## config.mk

```make
export PLATFORM = ihp-sg13g2
export DESIGN_NAME = uc1611_rx_flat
export DESIGN_NICKNAME = d
export VERILOG_FILES = /design/src/rtl/uc1611_rx_if.sv /design/src/rtl/uc1611_rx.sv /design/src/flat_wrapper.sv
export SDC_FILE = /design/constraint.sdc
export NUM_CORES = 1
export LEC_CHECK = 0
export ABC_AREA = 1
export BUFFER_PORTS_ARGS = -buffer_cell sg13g2_buf_4
export CORE_UTILIZATION = 60
export CTS_CLUSTER_SIZE = 5
export DETAILED_ROUTE_END_ITERATION = 8
export GPL_TIMING_DRIVEN = 0
export PLACE_DENSITY = 0.85
export RECOVER_POWER = 25
export SETUP_SLACK_MARGIN = 0.5
export SLEW_MARGIN = 20
export SYNTH_ARGS = -nofsm -noshare
export SYNTH_HDL_FRONTEND = slang
export SYNTH_SLANG_ARGS = --single-unit
```

## constraint.sdc

```tcl
create_clock -name clk_i -period 1.9 [get_ports clk_i]
set_clock_uncertainty 0.05 [all_clocks]
set_input_delay 0.285 -clock clk_i [delete_from_list [all_inputs] [get_ports clk_i]]
set_output_delay 0.285 -clock clk_i [all_outputs]
set_load 0.1 [all_outputs]
```

## src/rtl/uc1611_rx_if.sv

```systemverilog
// UC1611 8-bit parallel write bus together with the framebuffer write port it produces.
// The master side is the LCD driver; the slave side is the uc1611_rx responder.
interface uc1611_rx_if;
    logic [7:0]  lcd_data;
    logic        lcd_write;
    logic        lcd_cs;
    logic        lcd_cd;
    logic        fb_we;
    logic [14:0] fb_addr;
    logic [7:0]  fb_data;

    modport master (
        output lcd_data, lcd_write, lcd_cs, lcd_cd,
        input  fb_we, fb_addr, fb_data
    );

    modport slave (
        input  lcd_data, lcd_write, lcd_cs, lcd_cd,
        output fb_we, fb_addr, fb_data
    );
endinterface

```

## src/rtl/uc1611_rx.sv

```systemverilog
// UC1611 write-bus responder: decodes command bytes into controller state and turns
// display data bytes into single-cycle framebuffer writes with auto-advancing addresses.
module uc1611_rx #(
    parameter int CA_MAX   = 239,
    parameter int PA_MAX   = 79,
    parameter int RST_HOLD = 16
) (
    input  logic       clk_i,
    input  logic       reset_ni,
    uc1611_rx_if.slave bus,
    output logic [2:0] disp_en_o,
    output logic [2:0] map_ctl_o,
    output logic [1:0] gray_mode_o,
    output logic [7:0] gain_pm_o,
    output logic       frame_wrap_o,
    output logic       bad_cmd_o
);
    localparam int          HW      = (RST_HOLD > 1) ? $clog2(RST_HOLD) : 1;
    localparam logic [7:0]  CA_LAST = 8'(CA_MAX);
    localparam logic [6:0]  PA_LAST = 7'(PA_MAX);
    localparam logic [HW-1:0] HOLD_LOAD = HW'(RST_HOLD - 1);

    typedef enum logic [1:0] {
        ST_IDLE    = 2'b00,
        ST_ARG     = 2'b01,
        ST_RSTWAIT = 2'b10
    } state_e;

    state_e        state_q;
    logic [7:0]    ca_q;
    logic [6:0]    pa_q;
    logic [2:0]    ac_q;
    logic [HW-1:0] hold_q;
    logic [2:0]    disp_en_q;
    logic [2:0]    map_ctl_q;
    logic [1:0]    gray_mode_q;
    logic [7:0]    gain_pm_q;
    logic          fb_we_q;
    logic [14:0]   fb_addr_q;
    logic [7:0]    fb_data_q;
    logic          frame_wrap_q;
    logic          bad_cmd_q;

    logic          accept_s;
    logic          cd_s;
    logic [7:0]    byte_s;
    logic          in_range_s;
    logic [6:0]    pa_start_s;
    logic [6:0]    pa_end_s;
    logic [7:0]    ca_d;
    logic [6:0]    pa_d;
    logic          wrap_d;

    function automatic logic [7:0] ca_step(input logic [7:0] ca);
        logic [7:0] r;
        if (ca == CA_LAST) begin
            r = 8'd0;
        end else begin
            r = ca + 8'd1;
        end
        return r;
    endfunction

    // Page step wraps at either end depending on the direction bit
    function automatic logic [6:0] pa_step(input logic [6:0] pa, input logic down);
        logic [6:0] r;
        if (down) begin
            if (pa == 7'd0) begin
                r = PA_LAST;
            end else begin
                r = pa - 7'd1;
            end
        end else begin
            if (pa == PA_LAST) begin
                r = 7'd0;
            end else begin
                r = pa + 7'd1;
            end
        end
        return r;
    endfunction

    assign accept_s   = bus.lcd_write && bus.lcd_cs;
    assign cd_s       = bus.lcd_cd;
    assign byte_s     = bus.lcd_data;
    assign in_range_s = (ca_q <= CA_LAST) && (pa_q <= PA_LAST);

    // Next address after a data write and whether it lands back on the frame origin
    always_comb begin
        pa_start_s = ac_q[2] ? PA_LAST : 7'd0;
        pa_end_s   = ac_q[2] ? 7'd0 : PA_LAST;
        ca_d       = ca_q;
        pa_d       = pa_q;
        if (ac_q[1]) begin
            pa_d = pa_step(pa_q, ac_q[2]);
            if (ac_q[0] && (pa_q == pa_end_s)) begin
                ca_d = ca_step(ca_q);
            end else begin
                ca_d = ca_q;
            end
        end else begin
            ca_d = ca_step(ca_q);
            if (ac_q[0] && (ca_q == CA_LAST)) begin
                pa_d = pa_step(pa_q, ac_q[2]);
            end else begin
                pa_d = pa_q;
            end
        end
        wrap_d = (ca_d == 8'd0) && (pa_d == pa_start_s);
    end

    // Controller FSM: command decode, data writes, operand capture and reset hold-off
    always_ff @(posedge clk_i or negedge reset_ni) begin
        if (!reset_ni) begin
            state_q      <= ST_IDLE;
            ca_q         <= 8'd0;
            pa_q         <= 7'd0;
            ac_q         <= 3'b001;
            hold_q       <= '0;
            disp_en_q    <= 3'd0;
            map_ctl_q    <= 3'd0;
            gray_mode_q  <= 2'd0;
            gain_pm_q    <= 8'd0;
            fb_we_q      <= 1'b0;
            fb_addr_q    <= 15'd0;
            fb_data_q    <= 8'd0;
            frame_wrap_q <= 1'b0;
            bad_cmd_q    <= 1'b0;
        end else begin
            fb_we_q      <= 1'b0;
            frame_wrap_q <= 1'b0;
            bad_cmd_q    <= 1'b0;
            case (state_q)
                ST_IDLE: begin
                    if (accept_s && cd_s) begin
                        if (in_range_s) begin
                            fb_we_q      <= 1'b1;
                            fb_addr_q    <= {pa_q, ca_q};
                            fb_data_q    <= byte_s;
                            frame_wrap_q <= wrap_d;
                            ca_q         <= ca_d;
                            pa_q         <= pa_d;
                        end else begin
                            bad_cmd_q <= 1'b1;
                        end
                    end else if (accept_s) begin
                        casez (byte_s)
                            8'b0000_????: ca_q[3:0]   <= byte_s[3:0];
                            8'b0001_????: ca_q[7:4]   <= byte_s[3:0];
                            8'b0110_????: pa_q[3:0]   <= byte_s[3:0];
                            8'b0111_0???: pa_q[6:4]   <= byte_s[2:0];
                            8'b1000_0001: state_q     <= ST_ARG;
                            8'b1000_1???: ac_q        <= byte_s[2:0];
                            8'b1010_1???: disp_en_q   <= byte_s[2:0];
                            8'b1100_0???: map_ctl_q   <= byte_s[2:0];
                            8'b1101_00??: gray_mode_q <= byte_s[1:0];
                            8'b1110_0010: begin
                                ca_q        <= 8'd0;
                                pa_q        <= 7'd0;
                                ac_q        <= 3'b001;
                                disp_en_q   <= 3'd0;
                                map_ctl_q   <= 3'd0;
                                gray_mode_q <= 2'd0;
                                gain_pm_q   <= 8'd0;
                                hold_q      <= HOLD_LOAD;
                                state_q     <= ST_RSTWAIT;
                            end
                            // Scroll, panel load, partial display, line rate and bias: accepted, no effect here
                            8'b0010_10??, 8'b010?_????, 8'b1000_01??,
                            8'b1010_00??, 8'b1110_10??: begin
                            end
                            default: bad_cmd_q <= 1'b1;
                        endcase
                    end
                end
                ST_ARG: begin
                    if (accept_s) begin
                        gain_pm_q <= byte_s;
                        state_q   <= ST_IDLE;
                    end
                end
                ST_RSTWAIT: begin
                    if (accept_s) begin
                        bad_cmd_q <= 1'b1;
                    end
                    if (hold_q == '0) begin
                        state_q <= ST_IDLE;
                    end else begin
                        hold_q <= hold_q - HW'(1);
                    end
                end
                default: state_q <= ST_IDLE;
            endcase
        end
    end

    assign bus.fb_we     = fb_we_q;
    assign bus.fb_addr   = fb_addr_q;
    assign bus.fb_data   = fb_data_q;
    assign disp_en_o     = disp_en_q;
    assign map_ctl_o     = map_ctl_q;
    assign gray_mode_o   = gray_mode_q;
    assign gain_pm_o     = gain_pm_q;
    assign frame_wrap_o  = frame_wrap_q;
    assign bad_cmd_o     = bad_cmd_q;
endmodule
```

## src/flat_wrapper.sv

```systemverilog
// flat-port wrapper written by rule: the top's interface ports become plain ports
module uc1611_rx_flat 
#(
    parameter int CA_MAX   = 239,
    parameter int PA_MAX   = 79,
    parameter int RST_HOLD = 16
)
  (clk_i, reset_ni, disp_en_o, map_ctl_o, gray_mode_o, gain_pm_o, frame_wrap_o, bad_cmd_o, bus_lcd_data, bus_lcd_write, bus_lcd_cs, bus_lcd_cd, bus_fb_we, bus_fb_addr, bus_fb_data);
  uc1611_rx_if bus_i ();
  input  logic clk_i;
  input  logic reset_ni;
  output logic [2:0] disp_en_o;
  output logic [2:0] map_ctl_o;
  output logic [1:0] gray_mode_o;
  output logic [7:0] gain_pm_o;
  output logic frame_wrap_o;
  output logic bad_cmd_o;
  input wire logic [$bits(bus_i.lcd_data)-1:0] bus_lcd_data;
  input wire logic [$bits(bus_i.lcd_write)-1:0] bus_lcd_write;
  input wire logic [$bits(bus_i.lcd_cs)-1:0] bus_lcd_cs;
  input wire logic [$bits(bus_i.lcd_cd)-1:0] bus_lcd_cd;
  output wire logic [$bits(bus_i.fb_we)-1:0] bus_fb_we;
  output wire logic [$bits(bus_i.fb_addr)-1:0] bus_fb_addr;
  output wire logic [$bits(bus_i.fb_data)-1:0] bus_fb_data;
  assign bus_i.lcd_data = bus_lcd_data;
  assign bus_i.lcd_write = bus_lcd_write;
  assign bus_i.lcd_cs = bus_lcd_cs;
  assign bus_i.lcd_cd = bus_lcd_cd;
  assign bus_fb_we = bus_i.fb_we;
  assign bus_fb_addr = bus_i.fb_addr;
  assign bus_fb_data = bus_i.fb_data;
  uc1611_rx #(.CA_MAX(CA_MAX), .PA_MAX(PA_MAX), .RST_HOLD(RST_HOLD)) u_core (.clk_i(clk_i), .reset_ni(reset_ni), .bus(bus_i), .disp_en_o(disp_en_o), .map_ctl_o(map_ctl_o), .gray_mode_o(gray_mode_o), .gain_pm_o(gain_pm_o), .frame_wrap_o(frame_wrap_o), .bad_cmd_o(bad_cmd_o));
endmodule
```

## ihp-sg13g2_excerpts/config.mk

```make
# From ihp-sg13g2/config.mk (excerpt)
# A value set with ?= is a default, which the design's own settings replace.
export DONT_USE_CELLS += \
sg13g2_lgcp_1 \
sg13g2_sighold \
sg13g2_slgcp_1 \
sg13g2_dfrbp_2
export CORE_MARGIN ?= 17.5
export PLACE_DENSITY ?= 0.65
export MIN_ROUTING_LAYER    ?= Metal2
export MAX_ROUTING_LAYER    ?= Metal5
```

## ihp-sg13g2_excerpts/tech.lef

```lef
# From ihp-sg13g2/lef/sg13g2_tech.lef (excerpt)
LAYER Metal1
  TYPE ROUTING ;
  DIRECTION HORIZONTAL ;
  PITCH 0.42 ;
  WIDTH 0.16 ;
END Metal1
LAYER Metal2
  TYPE ROUTING ;
  DIRECTION VERTICAL ;
  PITCH 0.48 ;
  WIDTH 0.20 ;
END Metal2
LAYER Metal3
  TYPE ROUTING ;
  DIRECTION HORIZONTAL ;
  PITCH 0.42 ;
  WIDTH 0.20 ;
END Metal3
LAYER Metal4
  TYPE ROUTING ;
  DIRECTION VERTICAL ;
  PITCH 0.48 ;
  WIDTH 0.20 ;
END Metal4
LAYER Metal5
  TYPE ROUTING ;
  DIRECTION HORIZONTAL ;
  PITCH 0.42 ;
  WIDTH 0.20 ;
END Metal5
# From ihp-sg13g2/lef/sg13g2_stdcell.lef (excerpt)
SITE CoreSite
  CLASS CORE ;
  SIZE 0.48 BY 3.78 ;
END CoreSite
```

## ihp-sg13g2_excerpts/setRC.tcl

```tcl
# From ihp-sg13g2/setRC.tcl (excerpt)
# Resistance in kohm and capacitance in pF, per um of wire. Final timing uses extracted values instead.
set_layer_rc -layer Metal2 -resistance 2.53519E-03 -capacitance 1.69121E-04
set_layer_rc -layer Metal3 -resistance 1.54329E-03 -capacitance 1.82832E-04
set_layer_rc -layer Metal4 -resistance 6.31424E-04 -capacitance 1.66454E-04
set_layer_rc -layer Metal5 -resistance 6.84051E-04 -capacitance 8.57431E-05
set_wire_rc -signal -resistance 2.07259E-03 -capacitance 1.73072E-04
set_wire_rc -clock -resistance 2.48603E-03 -capacitance 1.44812E-04
```

## ihp-sg13g2_excerpts/cells.lib

```liberty
/* Excerpt of the cell library that the flow read, with its values unchanged. Cells: for some kinds
   of gate, the type with the most instances after synthesis of run 1. Some cells of the worst setup
   path after synthesis of run 1 are included. Some of that path's arcs have their delay table, in
   full. Further tables are examples, with their first few index points only. Other cells,
   attributes and tables are omitted. */
/* ihp-sg13g2/lib/sg13g2_stdcell_typ_1p20V_25C.lib */
library (sg13g2_stdcell_typ_1p20V_25C) {
  delay_model : table_lookup;
  capacitive_load_unit (1,pf);
  leakage_power_unit : "1pW";
  time_unit : "1ns";
  voltage_unit : "1V";
  nom_temperature : 25;
  nom_voltage : 1.2;
  operating_conditions (sg13g2_stdcell_typ_1p20V_25C) {
    process : 1;
    temperature : 25;
    voltage : 1.2;
  }
  lu_table_template (TIMING_DELAY_7x7ds1) {
    variable_1 : input_net_transition;
    variable_2 : total_output_net_capacitance;
  }
  power_lut_template (passive_POWER_7x1ds1) {
    variable_1 : input_transition_time;
  }
  cell (sg13g2_dfrbpq_1) {
    area : 48.9888;
    cell_leakage_power : 510.516;
    pin (Q) {
      direction : "output";
      function : "IQ";
    }
    pin (CLK) {
      direction : "input";
      capacitance : 0.00276968;
      internal_power () {
        rise_power (passive_POWER_7x1ds1) {
          index_1 ("0.0186, 0.0966");
          values ( \
            "0.0110468, 0.0106605" \
          );
        }
      }
    }
    pin (D) {
      direction : "input";
      capacitance : 0.00141962;
    }
    pin (RESET_B) {
      direction : "input";
      capacitance : 0.00508666;
    }
    ff (IQ,IQN) {
      clear : "RESET_B'";
      clocked_on : "CLK";
      next_state : "D";
    }
  }
  cell (sg13g2_inv_1) {
    area : 5.4432;
    cell_leakage_power : 63.0032;
    pin (Y) {
      direction : "output";
      function : "!(A)";
    }
    pin (A) {
      direction : "input";
      capacitance : 0.00286745;
    }
  }
  cell (sg13g2_inv_2) {
    area : 7.2576;
    pin (Y) {
      direction : "output";
      function : "!(A)";
      timing () {
        related_pin : "A";
        timing_sense : negative_unate;
        timing_type : combinational;
        cell_rise (TIMING_DELAY_7x7ds1) {
          index_1 ("0.0186, 0.0966, 0.174, 0.3294, 0.6408, 1.263, 2.5074");
          index_2 ("0.001, 0.0468, 0.078, 0.1296, 0.216, 0.36, 0.6");
          values ( \
            "0.0178818, 0.0843021, 0.127549, 0.198992, 0.318416, 0.517816, 0.849262", \
            "0.0336635, 0.126716, 0.171697, 0.243441, 0.362913, 0.562381, 0.893961", \
            "0.0413265, 0.160105, 0.210484, 0.285225, 0.40538, 0.604393, 0.936297", \
            "0.0504743, 0.212087, 0.275556, 0.362528, 0.490817, 0.692684, 1.02415", \
            "0.0607632, 0.287058, 0.372857, 0.486796, 0.641531, 0.862875, 1.20346", \
            "0.0707555, 0.383972, 0.507, 0.661913, 0.86813, 1.14253, 1.5285", \
            "0.0768273, 0.504002, 0.678295, 0.903117, 1.18919, 1.56176, 2.05379" \
          );
        }
      }
    }
    pin (A) {
      direction : "input";
      capacitance : 0.00567488;
    }
  }
  cell (sg13g2_nand2_1) {
    area : 7.2576;
    cell_leakage_power : 81.2456;
    pin (Y) {
      direction : "output";
      function : "!(A*B)";
      timing () {
        related_pin : "B";
        timing_sense : negative_unate;
        timing_type : combinational;
        cell_fall (TIMING_DELAY_7x7ds1) {
          index_1 ("0.0186, 0.0966, 0.174, 0.3294, 0.6408, 1.263, 2.5074");
          index_2 ("0.001, 0.0234, 0.039, 0.0648, 0.108, 0.18, 0.3");
          values ( \
            "0.0350609, 0.128175, 0.191859, 0.297118, 0.473446, 0.766725, 1.25585", \
            "0.0596944, 0.16506, 0.229528, 0.335047, 0.5114, 0.805367, 1.2942", \
            "0.0739712, 0.196359, 0.264002, 0.370969, 0.547623, 0.84148, 1.33094", \
            "0.0923331, 0.247586, 0.323694, 0.43819, 0.618674, 0.913244, 1.40263", \
            "0.116725, 0.327295, 0.421046, 0.55329, 0.750662, 1.05624, 1.54838", \
            "0.151386, 0.445147, 0.56843, 0.735453, 0.970356, 1.31214, 1.83084", \
            "0.202186, 0.606791, 0.781096, 1.00635, 1.30755, 1.72415, 2.31785" \
          );
        }
      }
    }
    pin (A) {
      direction : "input";
      capacitance : 0.00288593;
    }
    pin (B) {
      direction : "input";
      capacitance : 0.00297812;
    }
  }
  cell (sg13g2_nor2_1) {
    area : 7.2576;
    cell_leakage_power : 82.9235;
    pin (Y) {
      direction : "output";
      function : "!(A+B)";
    }
    pin (A) {
      direction : "input";
      capacitance : 0.00304068;
    }
    pin (B) {
      direction : "input";
      capacitance : 0.00291906;
    }
  }
  cell (sg13g2_nor2_2) {
    area : 10.8864;
    pin (Y) {
      direction : "output";
      function : "!(A+B)";
      timing () {
        related_pin : "B";
        timing_sense : negative_unate;
        timing_type : combinational;
        cell_rise (TIMING_DELAY_7x7ds1) {
          index_1 ("0.0186, 0.0966, 0.174, 0.3294, 0.6408, 1.263, 2.5074");
          index_2 ("0.001, 0.0234, 0.039, 0.0648, 0.108, 0.18, 0.3");
          values ( \
            "0.0310609, 0.0993172, 0.144975, 0.219761, 0.344584, 0.552478, 0.899323", \
            "0.0515849, 0.133242, 0.179925, 0.255235, 0.380412, 0.588677, 0.935714", \
            "0.062146, 0.161613, 0.212425, 0.289809, 0.415365, 0.623506, 0.970105", \
            "0.0767924, 0.204997, 0.266687, 0.354271, 0.486423, 0.696637, 1.04305", \
            "0.0960221, 0.26652, 0.346924, 0.456857, 0.612191, 0.839146, 1.19266", \
            "0.121341, 0.34647, 0.454533, 0.599503, 0.797765, 1.07213, 1.46405", \
            "0.153764, 0.45101, 0.594452, 0.790402, 1.05603, 1.41106, 1.90204" \
          );
        }
      }
    }
    pin (A) {
      direction : "input";
      capacitance : 0.00580332;
    }
    pin (B) {
      direction : "input";
      capacitance : 0.00560432;
    }
  }
  cell (sg13g2_o21ai_1) {
    area : 9.072;
    cell_leakage_power : 126.64;
    pin (Y) {
      direction : "output";
      function : "!((A1+A2)*B1)";
    }
    pin (A1) {
      direction : "input";
      capacitance : 0.00337155;
    }
    pin (A2) {
      direction : "input";
      capacitance : 0.0033406;
    }
    pin (B1) {
      direction : "input";
      capacitance : 0.00320963;
    }
  }
}
```

; Cells and area after synthesis of run 1, for the excerpt's cell types
[synth_cell_usage]
columns = cell, count, total_area_um2
row1 = nand2_1, 104, 754.8
row2 = dfrbpq_1, 66, 3233.3
row3 = nor2_1, 59, 428.2
row4 = o21ai_1, 54, 489.9
row5 = inv_1, 50, 272.2
row6 = nor2_2, 6, 65.3
row7 = inv_2, 4, 29.0
row8 = other types (21), 125, 1329.3
row9 = total, 468, 6602.0

; Cell delays on the worst setup path before layout of run 1
; OpenSTA, ideal clock, no wires.
[synth_launch]
kind = input to register
port_arrival_ns = 0.2850
[synth_arcs]
columns = cell, pins, edge_in_out, input_transition_ns, load_cap_pF, arc_delay_ns, t_out_ns
row1 = nand2_2, B->Y, rise->fall, 0.0000, 0.0203, 0.0686, 0.3536
row2 = nor2_2, B->Y, fall->rise, 0.0688, 0.0326, 0.1483, 0.5019
row3 = inv_2, A->Y, rise->fall, 0.1530, 0.0144, 0.0703, 0.5721
row4 = nor2_1, B->Y, fall->rise, 0.0503, 0.0031, 0.0576, 0.6298
row5 = nand2_1, B->Y, rise->fall, 0.0504, 0.0036, 0.0563, 0.6860
row6 = buf_4, A->X, fall->fall, 0.0429, 0.0245, 0.0905, 0.7765
row7 = inv_2, A->Y, fall->rise, 0.0342, 0.0045, 0.0265, 0.8030
row8 = nand3_1, C->Y, rise->fall, 0.0198, 0.0028, 0.0687, 0.8718
row9 = nor2_1, B->Y, fall->rise, 0.0540, 0.0029, 0.0577, 0.9294
row10 = nand2_1, A->Y, rise->fall, 0.0498, 0.0028, 0.0476, 0.9771
row11 = nor2_1, B->Y, fall->rise, 0.0348, 0.0031, 0.0528, 1.0299
row12 = nand2_1, B->Y, rise->fall, 0.0483, 0.0054, 0.0636, 1.0936
row13 = nor3_2, C->Y, fall->rise, 0.0477, 0.0014, 0.0568, 1.1504
[synth_capture]
arrival_ns = 1.1504
required_time_ns = 1.7244
slack_ns = 0.5740

==> results of run 1 <==
registers in the layout (all words and copies together), names as in the netlist, 2 cells and up:
signal / cells
u_core.gain_pm_o: 8
u_core.disp_en_o: 3
u_core.ca_q: 8
u_core.hold_q: 4
u_core.map_ctl_o: 3
u_core.state_q: 2
u_core.pa_q: 7
u_core.bus.fb_data: 8
u_core.gray_mode_o: 2
u_core.ac_q: 3
u_core.bus.fb_addr: 15
cells in the final DEF (no fill, tap or decap), types with 2 or more instances in the layout:
cell type and n:
inv_1 61, nand2_2 14, nor2_2 12, inv_4 3, buf_8 23, inv_2 7
nor2b_2 2, a22oi_1 17, buf_2 6, o21ai_1 54, dfrbpq_1 57, a21o_1 3
nor2b_1 4, xor2_1 2, nand4_1 3, nor4_1 2, a21oi_1 10, buf_1 48
xnor2_1 5, buf_4 58, nor3_1 8, nand3_1 37, mux2_1 4, nor2_1 53
dfrbpq_2 9, nand2b_1 4, nand2_1 95
routing by layer:
layer / part of all wire / wire [µm]
Metal2: 0.51 / 7607
Metal3: 0.41 / 6070
Metal4: 0.075 / 1107
Metal5: 0.00047 / 7
stage by stage:
stage / instance area (µm²) / power [mW] / hold slack, ns / setup slack [ns]
floorplan: 6603 / 3.836 / 0.2187 / 0.5740
global placement: 7386 / 4.324 / 0.2305 / 0.2422
detailed placement: 7546 / 4.386 / 0.2340 / 0.03846
CTS: 8228 / 5.511 / 0.07710 / 0.4021
global route: 8466 / 5.790 / 0.09022 / 0.2568
finish: 8466 / 5.581 / 0.08751 / 0.3515
power by group through the flow:
stage                     Sequential, mW  Clock, mW  Combinational [mW]
after floorplan                     3.34          0               0.494
after global placement              2.48          0                1.84
after detailed placement            2.50          0                1.89
after CTS                           2.48       1.08                1.95
after global routing                2.53       1.14                2.12
final                               2.50       1.07                2.01
worst max path at each step:
| stage | start | endpoint | slack (ns) |
|---|---|---|---|
| 6_report | u_core.ac_q[2]$_DFFE_PN0P_ | u_core.frame_wrap_o$_DFF_PN0_ | 0.35 |
| 5_1_grt | u_core.ac_q[2]$_DFFE_PN0P_ | u_core.frame_wrap_o$_DFF_PN0_ | 0.26 |
| 4_1_cts | u_core.ac_q[2]$_DFFE_PN0P_ | u_core.frame_wrap_o$_DFF_PN0_ | 0.40 |
| 3_5_place_dp | u_core.ac_q[2]$_DFFE_PN0P_ | u_core.frame_wrap_o$_DFF_PN0_ | 0.04 |
| 3_3_place_gp | bus_lcd_cs | u_core.frame_wrap_o$_DFF_PN0_ | 0.24 |
| 2_1_floorplan | bus_lcd_cs | u_core.frame_wrap_o$_DFF_PN0_ | 0.57 |
cell families (layout without fill, tap and decap cells):
kind of cell,after synthesis,count (layout),synth area share
AND/OR/NAND/NOR,237,237,0.2869
multiplexers,4,4,0.01099
XOR/XNOR,7,7,0.01539
buffers and inverters,69,208,0.07393
flip-flops,66,66,0.4897
AO/OA/AOI/OAI,85,85,0.1230
area by class of cell:
class	count	area, µm²	share of cell area
clock buffers	17	391.9	0.04629
repair buffers	108	1295	0.1530
plain buffers	11	145.2	0.01715
multi-input cells	333	2950	0.3485
flip-flops and latches	66	3250	0.3838
inverters	58	357.4	0.04222
clock inverters	14	76.20	0.009001
repair_timing:
item	in CTS	in global routing
pin swaps	9	12
setup endpoints to repair	17	42
setup buffers	17	15
endpoints found under the hold margin	0	0
resized for setup	15	41
tightest hold or removal path: cells and delay by family:
kind            cells  cell delay, ns
buf+inv             1            0.06
simple gates        1            0.04
compound gates      1            0.04
==> key figures, run 1 <==
Power
  – Logic pwr share: 0.361
  – Sw Ratio: 0.3605
  – PwrDens: 659.2 nW/µm²
  – Share of power burned in the clock network: 0.192
  – Internal power: 3.569 mW
  – LEAKAGE: 201.6 nW
  – Psw: 2.012 mW
  – Peak supply drop: 8164 µV
  – Part of the power in registers: 0.448

Setup path
  – CP arrival: 1.70 ns
  – Crit path cell chain: buf_8, buf_16, inv_8, nand3_1, nand2_1, nand3_1, nand2_2, buf_8, buf_8, buf_1, a21oi_1, nor2b_1, nor2_2, nand2_2, nor2_2, nand2_1, nor3_2
  – CP delay by family, top: simple AND/OR/NAND/NOR gates
  – Crit Reg-Reg Startpoint: u_core.ac_q[2]$_DFFE_PN0P_
  – Worst setup path category: flop to flop
  – Crit path capture type: flop
  – CP max stage delay: 0.19 ns
  – Startpoint types: flop
  – Worst path depth: 17
  – Worst R2R Path Depth: 17
  – Crit path max fanout: 6
  – Reg-to-reg slack, setup: around 0.35 ns
  – Required time of the critical path: between 2 and 2.5 ns
  – Worst Path Buf+Inv: 6
  – Crit-path most repeated cell: buf_8
  – CP max stage cell: dfrbpq_2
  – Worst r2r dst: u_core.frame_wrap_o$_DFF_PN0_

Run
  – Max_cap viols: 0

Cells and area
  – # fillers: 453
  – Share of layout cells above drive strength 1: 0.2290
  – Nets: 608
  – Area Growth Syn to Fin: 28.22%
  – Antenna cell count: 0
  – Non-Filler Instances: 607
  – Fin util: 0.7927

Clock network
  – TritonCTS clock tree: done
  – Clk root buf: buf_4
  – Clock Sink Count: 66
  – CTS Hold Bufs: 0
  – CTS max path bufs: 2
  – H-tree depth: 4
  – CTS buffer count: 17
  – Worst-Skew Late Latency: ~0.33 ns
  – Register clock-pin slew on the reported worst setup and hold paths: approximately 0.030 ns

Yosys
  – Synth top area cells: dfrbpq_1 (49%), nand2_1 (11%), o21ai_1 (7.4%)
  – Cell area after synthesis: 6603 µm²
  – #FFs+latches synth: 66
  – Post-synthesis sequential area ratio: 0.4897
  – Most numerous cell in the Yosys netlist: nand2_1
  – Distinct cells, synth: 28
  – Top-area cell type share of the netlist area: 0.4897
  – Most common library cells after synthesis: nand2_1 (104), dfrbpq_1 (66), nor2_1 (59)
  – Post-synth top flop: dfrbpq_1
  – Syn nets: 481
  – Synth area leader: dfrbpq_1
  – Syn Inst Count: 468
  – Ys Warns: 1
  – Mean post-synth cell area: 14.11 µm²

GRT
  – Metal2 usage: 0.2734
  – GR peak layer: Metal2
  – Initial antenna violation count: 0
  – Grt Metal4 use: 0.002852
  – Vias in the first global route: between 3000 and 4000
  – GR Layer Usage Metal3: 0.1490
  – GRT overflow: 0
  – Largest net degree at the start of global routing: 17
  – Gr usage total: 0.1024
  – First-pass GRT wire length: 22900 µm

Detailed routing
  – Total wire length: 14790 µm
  – DRT iter0 DRCs: 441
  – Drt first pass iters: 5
  – Drt drc: 0
  – Via count: 3793
  – WL/cell: 24.37 µm
  – Vias/cell: 6.249
  – Post-route ant nets: 0

Timing
  – Final Hold Vio Count: 0
  – Setup TNS: 0 ns
  – RSZ-0062 raised after global routing: true
  – Worst slew pin tran: approximately 0.33 ns
  – Fin. max-slew vios: 0
  – Setup violators final: 0
  – Max-fanout violation count: 1
  – Fin crit share: 0.8150
  – Relative slew slack: 0.8695
  – Fin crit period: 1.549 ns
  – Fmax: 0.6458 GHz

Die
  – I/O pin cnt: 55
  – Initial Utilization: 0.6182
  – Tapcells: 0
  – Core Area: 10680 µm²
  – Die X-Extent: 139.9 µm
  – Die area: between 15000 and 20000 µm²
  – Die height: 139.9 µm
  – Row cnt: 27

Placement
  – Final HPWL DP: about 11000 µm
  – Inst Count DP: 544
  – Placer congestion estimate: ~0.5
  – IO Port Bufs: 54

Hold path
  – Sink of the worst hold path: u_core.gain_pm_o[0]$_DFFE_PN0P_
  – Worst hold path startpoint: bus_lcd_data[0]
  – Hold depth: 3
  – Hold Path Class: primary input to flop

Run status
  – Failing checks: max-fanout violations
  – Status: finished, violations left
(Power assumes the default switching activity.)
==> run 2, diff against run 1 <==
--- a/config.mk
+++ b/config.mk
@@ -7,11 +7,11 @@
 export LEC_CHECK = 0
 export ABC_AREA = 1
 export BUFFER_PORTS_ARGS = -buffer_cell sg13g2_buf_4
-export CORE_UTILIZATION = 60
+export CORE_UTILIZATION = 58
 export CTS_CLUSTER_SIZE = 5
 export DETAILED_ROUTE_END_ITERATION = 8
 export GPL_TIMING_DRIVEN = 0
-export PLACE_DENSITY = 0.85
+export PLACE_DENSITY = 0.82
 export RECOVER_POWER = 25
 export SETUP_SLACK_MARGIN = 0.5
 export SLEW_MARGIN = 20
==> constraint.sdc (replaced) <==
create_clock -name clk_i -period 1.44 [get_ports clk_i]
set_clock_uncertainty 0.05 [all_clocks]
set_input_delay 0.216 -clock clk_i [delete_from_list [all_inputs] [get_ports clk_i]]
set_output_delay 0.216 -clock clk_i [all_outputs]
set_load 0.1 [all_outputs]
==> key figures, run 2 <==
Run status
  – Status: aborted with a tool error
  – Stopped at: global routing (5_1_grt)
  – Err: [ERROR DPL-0038] Utilization greater than 100%, impossible to legalize

Yosys
  – Most numerous cell in the Yosys netlist: nand2_1
  – Top-area cell type share of the netlist area: 0.4897 (unchanged)
  – Post-synthesis sequential area ratio: 0.4897 (unchanged)
  – Distinct cells, synth: 28 (unchanged)
  – Most common library cells after synthesis: nand2_1 (104), dfrbpq_1 (66), nor2_1 (59)
  – Mean post-synth cell area: 14.11 µm² (unchanged)
  – Cell area after synthesis: 6603 µm² (unchanged)
  – Synth top area cells: dfrbpq_1 (49%), nand2_1 (11%), o21ai_1 (7.4%)
  – #FFs+latches synth: 66 (unchanged)
  – Synth area leader: dfrbpq_1
  – Ys Warns: 1 (unchanged)
  – Syn nets: 481 (unchanged)
  – Post-synth top flop: dfrbpq_1
  – Syn Inst Count: 468 (unchanged)

Placement
  – Area after DPL: 7619 µm² (+0.96%)
  – IO Port Bufs: 54 (unchanged)
  – Final HPWL DP: 11170 µm (+4.1%)
  – Placer congestion estimate: 0.5010 (-1.7%)
  – Pre-CTS setup slack: -0.4400 ns (-0.4785 ns)

Timing
  – Worst endpoint after global-route timing repair: u_core.frame_wrap_o$_DFF_PN0_/D
  – WEP type: register data pin

Clock network
  – CTS max path bufs: 2 (unchanged)
  – Clk root buf: buf_4
  – H-tree depth: 4 (unchanged)
  – Clock Sink Count: 66 (unchanged)
  – CTS buffer count: 17 (unchanged)

Die
  – Die height: 141.7 µm (+1.3%)
  – Die X-Extent: 141.7 µm (+1.3%)
  – Initial Utilization: 0.6099 (-0.008393)
  – Row cnt: 27 (unchanged)
  – I/O pin cnt: 55 (unchanged)

GRT
  – Largest net degree at the start of global routing: 17
-- run 2: stage by stage --
step / hold WS [ns] / instances
2_1_floorplan: 0.2187 / 468
3_3_place_gp: 0.2302 / 522
3_5_place_dp: 0.2336 / 544
4_1_cts: 0.01597 / 637
-- run 2: logic make-up after synthesis --
logic type      share of synthesized area
buf+inv                           0.07393
compound gates                     0.1230
mux                               0.01099
simple gates                       0.2869
flops                              0.4897
xor+xnor                          0.01539
-- run 2: what timing repair did --
action | 4_1_cts
setup buffers | 62
hold buffers | 0
pin swaps | 42
resized for setup | 194
endpoints found under the setup margin | 131
gates cloned | 0
==> run 3, diff against run 2 <==
--- a/config.mk
+++ b/config.mk
@@ -7,13 +7,11 @@
 export LEC_CHECK = 0
 export ABC_AREA = 1
 export BUFFER_PORTS_ARGS = -buffer_cell sg13g2_buf_4
-export CORE_UTILIZATION = 58
-export CTS_CLUSTER_SIZE = 5
+export CORE_UTILIZATION = 40
 export DETAILED_ROUTE_END_ITERATION = 8
 export GPL_TIMING_DRIVEN = 0
-export PLACE_DENSITY = 0.82
+export PLACE_DENSITY_LB_ADDON = 0.15
 export RECOVER_POWER = 25
-export SETUP_SLACK_MARGIN = 0.5
 export SLEW_MARGIN = 20
 export SYNTH_ARGS = -nofsm -noshare
 export SYNTH_HDL_FRONTEND = slang
==> key figures, run 3 (same netlist as run 1, synthesis figures left out) <==
Clock network
  – TritonCTS clock tree: done
  – H-tree depth: 4 (unchanged)
  – CTS max path bufs: 2 (unchanged)
  – Clk root buf: buf_4
  – CTS Hold Bufs: 0 (unchanged)
  – Register clock-pin slew on the reported worst setup and hold paths: 0.04 ns
  – Clock Sink Count: 66 (unchanged)
  – Worst-Skew Late Latency: 0.33 ns
  – CTS buffer count: 17 (unchanged)

Timing
  – Max-fanout violation count: 1
  – Final Hold Vio Count: 0
  – Worst slew pin tran: 0.3356 ns
  – Relative slew slack: 0.8662
  – Fin crit period: 1.513 ns
  – Fmax: 0.6609 GHz
  – Fin. max-slew vios: 0
  – PnR worst setup slack: -0.07305 ns
  – RSZ-0062 raised after global routing: true
  – Setup violators final: 2
  – Fin crit share: 1.051

Cells and area
  – Non-Filler Instances: 621
  – Most frequent cells in the layout: nand2_1 (91), inv_1 (62), buf_1 (60)
  – Share of layout cells above drive strength 1: 0.2335
  – Antenna cell count: 0
  – Multi-input gate area: roughly 3000 µm²
  – Register Area: 3248 µm²
  – Nets: ~620
  – Largest register FFs: 15
  – Area Growth Syn to Fin: 29.93%
  – Commonest non-fill, non-tap cell in the layout: nand2_1
  – # fillers: 949

Placement
  – IO Port Bufs: 54 (unchanged)
  – Final HPWL DP: 11020 µm (-1.3%)
  – Pre-CTS setup slack: -0.3942 ns (+0.04586 ns)
  – Inst Count DP: 543 (-0.18%)
  – Placer congestion estimate: 0.5100 (+1.8%)

Detailed routing
  – DRT iter0 DRCs: approximately 230
  – Drt drc: 0
  – Drt first pass iters: 4
  – Vias/cell: between 5 and 6
  – Metal4 wire len: slightly above 600 µm
  – WL Metal2: between 7000 and 8000 µm
  – Post-route ant nets: 0
  – WL/cell: 24.27 µm
  – Routed Metal3 length: 6550 µm
  – Total wire length: 15070 µm
  – Via count: 3659

Setup path
  – CP delay by family, top: buffers and inverters
  – Startpoint types: flop
  – CP max stage cell: dfrbpq_2
  – Crit-path most repeated cell: buf_1
  – Crit path capture type: flop
  – Crit path max fanout: 4
  – Crit path cell chain: buf_16, inv_8, nand3_1, buf_1, buf_1, buf_1, buf_1, buf_1, a21oi_2, nand2_1, nand2_1, nand2_2, nor2_1, a21oi_1, nor3_2
  – Worst setup path category: flop to flop
  – Worst Path Buf+Inv: 7
  – Required time of the critical path: roughly 1.6 ns
  – CP max stage delay: between 0.2 and 0.25 ns
  – CP arrival: approximately 1.7 ns

GRT
  – Initial antenna violation count: 0
  – Vias in the first global route: between 3000 and 4000
  – First-pass GRT wire length: 23230 µm
  – Largest net degree at the start of global routing: 17
  – Gr usage total: 0.07810
  – GRT overflow: 0

Die
  – Die area: 26720 µm²
  – Row cnt: 33 (+22%)
  – Initial Utilization: 0.4130 (-0.1968)
  – I/O pin cnt: 55 (unchanged)
  – Die X-Extent: 163.5 µm (+15%)
  – Core Area: about 16000 µm²
  – Tapcells: 0
  – Die height: 163.5 µm (+15%)

Power
  – Peak supply drop: approximately 8000 µV
  – LEAKAGE: 510.9 nW
  – PwrDens: 865.4 nW/µm²

Run
  – Max_cap viols: 0

Hold path
  – Hold Path Class: primary input to flop

Run status
  – Status: finished, violations left
  – Failing checks: max-fanout violations, negative setup slack
==> run 3: worst paths after layout <==
kind | from | end | slack (ns) | depth (start not counted)
setup / recovery | u_core.ac_q[2]$_DFFE_PN0P_ | u_core.frame_wrap_o$_DFF_PN0_ | -0.07 | 15
hold / removal | bus_lcd_data[2] | u_core.gain_pm_o[2]$_DFFE_PN0P_ | 0.03 | 3
setup reg to reg | u_core.ac_q[2]$_DFFE_PN0P_ | u_core.frame_wrap_o$_DFF_PN0_ | -0.07 | 15
hold reg to reg | u_core.bus.fb_addr[7]$_DFFE_PN0P_ | u_core.bus.fb_addr[7]$_DFFE_PN0P_ | 0.24 | 2
max in group asynchronous | reset_ni | u_core.frame_wrap_o$_DFF_PN0_ | 0.43 | 4
min in group asynchronous | reset_ni | u_core.gain_pm_o[7]$_DFFE_PN0P_ | 0.33 | 2
==> run 3: power breakdown <==
part           internal, mW  switching, mW  total [mW]
Sequential             3.07          0.221        3.29
Clock                 0.865          0.566        1.43
Combinational         0.825           1.88        2.70
==> run 3: cell type report <==
| cell class | instances | share of cell area |
|---|---|---|
| flip-flops and latches | 66 | 0.3786 |
| multi-input cells | 333 | 0.3473 |
| repair buffers | 123 | 0.1639 |
| clock buffers | 17 | 0.04569 |
| inverters | 58 | 0.04146 |
| plain buffers | 10 | 0.01417 |
| clock inverters | 14 | 0.008883 |
==> run 3: routing by layer <==
layer,vias to the layer above,GRT usage,part of all wire
Metal5,-,0,0.00046
Metal2,1666,0.1921,0.52
Metal4,2,0.004452,0.041
Metal1,1877,-,-
Metal3,114,0.1235,0.43
==> run 3: metrics by stage <==
stage | util | hold slack, ns | power (mW) | area [µm²] | TNS [ns]
2_1_floorplan | - | 0.2187 | 5.061 | 6603 | 0
3_3_place_gp | 0.4620 | 0.2301 | 5.738 | 7386 | -1.328
3_5_place_dp | 0.4716 | 0.2336 | 5.772 | 7539 | -7.507
4_1_cts | 0.5201 | 0.01490 | 7.323 | 8315 | -0.04950
5_1_grt | 0.5366 | 0.008857 | 7.751 | 8578 | -0.5646
6_report | 0.5366 | 0.02773 | 7.424 | 8578 | -0.1243
==> run 3: worst reg2reg max path: stages, from the launching register on <==
cell and delay (ns):
dfrbpq_2 0.21, buf_16 0.09, inv_8 0.02, nand3_1 0.10, buf_1 0.10, buf_1 0.06
buf_1 0.07, buf_1 0.06, buf_1 0.08, a21oi_2 0.08, nand2_1 0.07, nand2_1 0.05
nand2_2 0.07, nor2_1 0.09, a21oi_1 0.09, nor3_2 0.09
==> run 3: what timing repair did <==
| action | in CTS | in global routing |
|---|---|---|
| cloned | 0 | 0 |
| setup buffers | 33 | 19 |
| resized for setup | 21 | 42 |
| pin swaps | 10 | 30 |
| setup endpoints to repair | 14 | 38 |
==> run 4, diff against run 3 <==
--- a/config.mk
+++ b/config.mk
@@ -7,6 +7,7 @@
 export LEC_CHECK = 0
 export ABC_AREA = 1
 export BUFFER_PORTS_ARGS = -buffer_cell sg13g2_buf_4
+export CORE_ASPECT_RATIO = 1.75
 export CORE_UTILIZATION = 40
 export DETAILED_ROUTE_END_ITERATION = 8
 export GPL_TIMING_DRIVEN = 0
==> key figures, run 4 (same netlist as run 1, synthesis figures left out) <==
Die
  – Die X-Extent: 132.1 µm (-19%)
  – Core Area: 16050 µm² (+0.37%)
  – Tapcells: 0 (unchanged)
  – Die area: 27080 µm² (+1.3%)
  – Initial Utilization: 0.4115 (-0.001541)
  – I/O pin cnt: 55 (unchanged)
  – Die height: 205.0 µm (+25%)
  – Row cnt: 44 (+33%)

Timing
  – Final Hold Vio Count: 0 (unchanged)
  – Fmax: 0.6535 GHz (-1.1%)
  – Relative slew slack: 0.8668 (about the same)
  – Fin. max-slew vios: 0 (unchanged)
  – Fin crit period: 1.530 ns (+0.01712 ns)
  – Setup violators final: 2 (unchanged)
  – Worst slew pin tran: 0.3340 ns (-0.001573 ns)
  – RSZ-0062 raised after global routing: true
  – Max-fanout violation count: 1 (unchanged)
  – Fin crit share: 1.063 (+0.01189)
  – Final hold slack: 0.06179 ns (+0.03406 ns)
  – Setup TNS: -0.1572 ns (-0.03287 ns)
  – PnR worst setup slack: -0.09017 ns (-0.01712 ns)

Placement
  – Inst Count DP: 545 (+0.37%)
  – IO Port Bufs: 54 (unchanged)
  – Placer congestion estimate: 0.4837 (-5.2%)
  – Area after DPL: 7553 µm² (+0.19%)
  – Final HPWL DP: 11600 µm (+5.2%)
  – Pre-CTS setup slack: -0.4408 ns (-0.04660 ns)

Cells and area
  – Largest register FFs: 15 (unchanged)
  – Most frequent cells in the layout: nand2_1 (97), inv_1 (64), dfrbpq_1 (59)
  – Commonest non-fill, non-tap cell in the layout: nand2_1
  – Nets: 616 (-0.96%)
  – Finished Cell Area: 8863 µm² (+3.3%)
  – Non-Filler Instances: 615 (-0.97%)
  – Antenna cell count: 0 (unchanged)
  – Share of layout cells above drive strength 1: 0.2065 (-0.02699)
  – Fin util: 0.5524 (+0.01575)
  – Area Growth Syn to Fin: 34.24%

Setup path
  – Startpoint types: flop
  – Worst setup path category: flop to flop
  – Crit Reg-Reg Startpoint: u_core.ac_q[2]$_DFFE_PN0P_
  – CP arrival: 1.64 ns (-0.02 ns)
  – Crit path max fanout: 8 (+4)
  – Crit path capture type: flop
  – Worst Setup SP: u_core.ac_q[2]$_DFFE_PN0P_
  – Required time of the critical path: 1.55 ns (-0.04 ns)

Detailed routing
  – WL/cell: 24.90 µm (+2.6%)
  – Drt drc: 0 (unchanged)
  – Vias/cell: 6.008 (+2.0%)
  – Via count: 3695 (+0.98%)
  – Post-route ant nets: 0 (unchanged)
  – Drt first pass iters: 4 (unchanged)
  – Total wire length: 15310 µm (+1.6%)
  – DRT iter0 DRCs: 260 (+14%)

Clock network
  – H-tree depth: 4 (unchanged)
  – CTS max path bufs: 2 (unchanged)
  – Register clock-pin slew on the reported worst setup and hold paths: 0.03 ns (about the same)
  – CTS Hold Bufs: 0 (unchanged)
  – TritonCTS clock tree: done
  – Worst-Skew Late Latency: 0.29 ns (-0.04 ns)
  – CTS buffer count: 17 (unchanged)
  – Clk root buf: buf_8
  – Clock Sink Count: 66 (unchanged)

Power
  – Power Total: 8.313 mW (+12%)
  – PwrDens: 937.9 nW/µm² (+8.4%)
  – Peak supply drop: 12770 µV (+61%)
  – LEAKAGE: 511.9 nW (+0.21%)

GRT
  – Vias in the first global route: 3452 (-5.9%)
  – Initial antenna violation count: 0 (unchanged)
  – GRT overflow: 0 (unchanged)
  – Gr usage total: 0.07853 (+0.0004274)
  – Largest net degree at the start of global routing: 17 (unchanged)
  – First-pass GRT wire length: 23170 µm (-0.25%)

Hold path
  – Worst hold path startpoint: bus_lcd_data[6]
  – Hold Path Class: primary input to flop

Run status
  – Status: finished, violations left
  – Failing checks: max-fanout violations, negative setup slack

Run
  – Max_cap viols: 0 (unchanged)
-- run 4: cell types whose count changed in the layout (fill, tap and decap cells not counted), sizes merged --
cell | previous run | this run
buf | 149 | 143
-- run 4: layout make-up --
type	count	area, µm²
buffer	11	139.7
clock buffer	17	749.3
clock inverter	14	76.20
fill	918	7183
inverter	58	352.0
multi-input combinational	333	2930
sequential	66	3246
timing repair buffer	116	1370
-- run 4: path summary, 6_finish.rpt --
path / endpoint / slack [ns] / cells past startpoint
max: u_core.frame_wrap_o$_DFF_PN0_ / -0.09 / 17
min: u_core.gain_pm_o[6]$_DFFE_PN0P_ / 0.06 / 3
max reg2reg: u_core.frame_wrap_o$_DFF_PN0_ / -0.09 / 17
min reg2reg: u_core.bus.fb_addr[12]$_DFFE_PN0P_ / 0.24 / 2
max in group asynchronous: u_core.hold_q[1]$_DFFE_PN0P_ / 0.31 / 5
min in group asynchronous: u_core.pa_q[0]$_DFFE_PN0P_ / 0.30 / 2
-- run 4: routing by layer --
layer | up-vias | GRT usage | part of all wire | routed length [µm]
Metal3 | 176 | 0.09480 | 0.34 | 5245
Metal5 | - | 0 | 0.00046 | 7
Metal2 | 1646 | 0.2328 | 0.57 | 8673
Metal4 | 3 | 0.004667 | 0.090 | 1384
Metal1 | 1870 | - | - | -
-- run 4: repair_timing --
| action | in CTS | in global routing |
|---|---|---|
| pin swaps | 6 | 11 |
| endpoints found under the setup margin | 23 | 31 |
| cloned | 0 | 0 |
| setup buffers | 15 | 25 |
| gates resized for setup | 15 | 26 |
-- run 4: power by group --
part	internal (mW)	switching [mW]
Clock	1.69	0.696
Combinational	0.781	1.86
Sequential	3.07	0.216
Total	5.54	2.77
-- run 4: worst max-delay path, stage by stage (launching register included) --
cell	delay, ns
dfrbpq_1	0.18
buf_8	0.08
buf_16	0.08
buf_1	0.06
nand2_1	0.04
nand2_1	0.06
nand3_1	0.05
buf_4	0.10
nand2_2	0.06
buf_8	0.10
buf_1	0.07
nand3_1	0.04
nand2_2	0.07
nor2_2	0.06
nand2_2	0.05
nor2_2	0.06
nand2_2	0.07
nor3_2	0.10
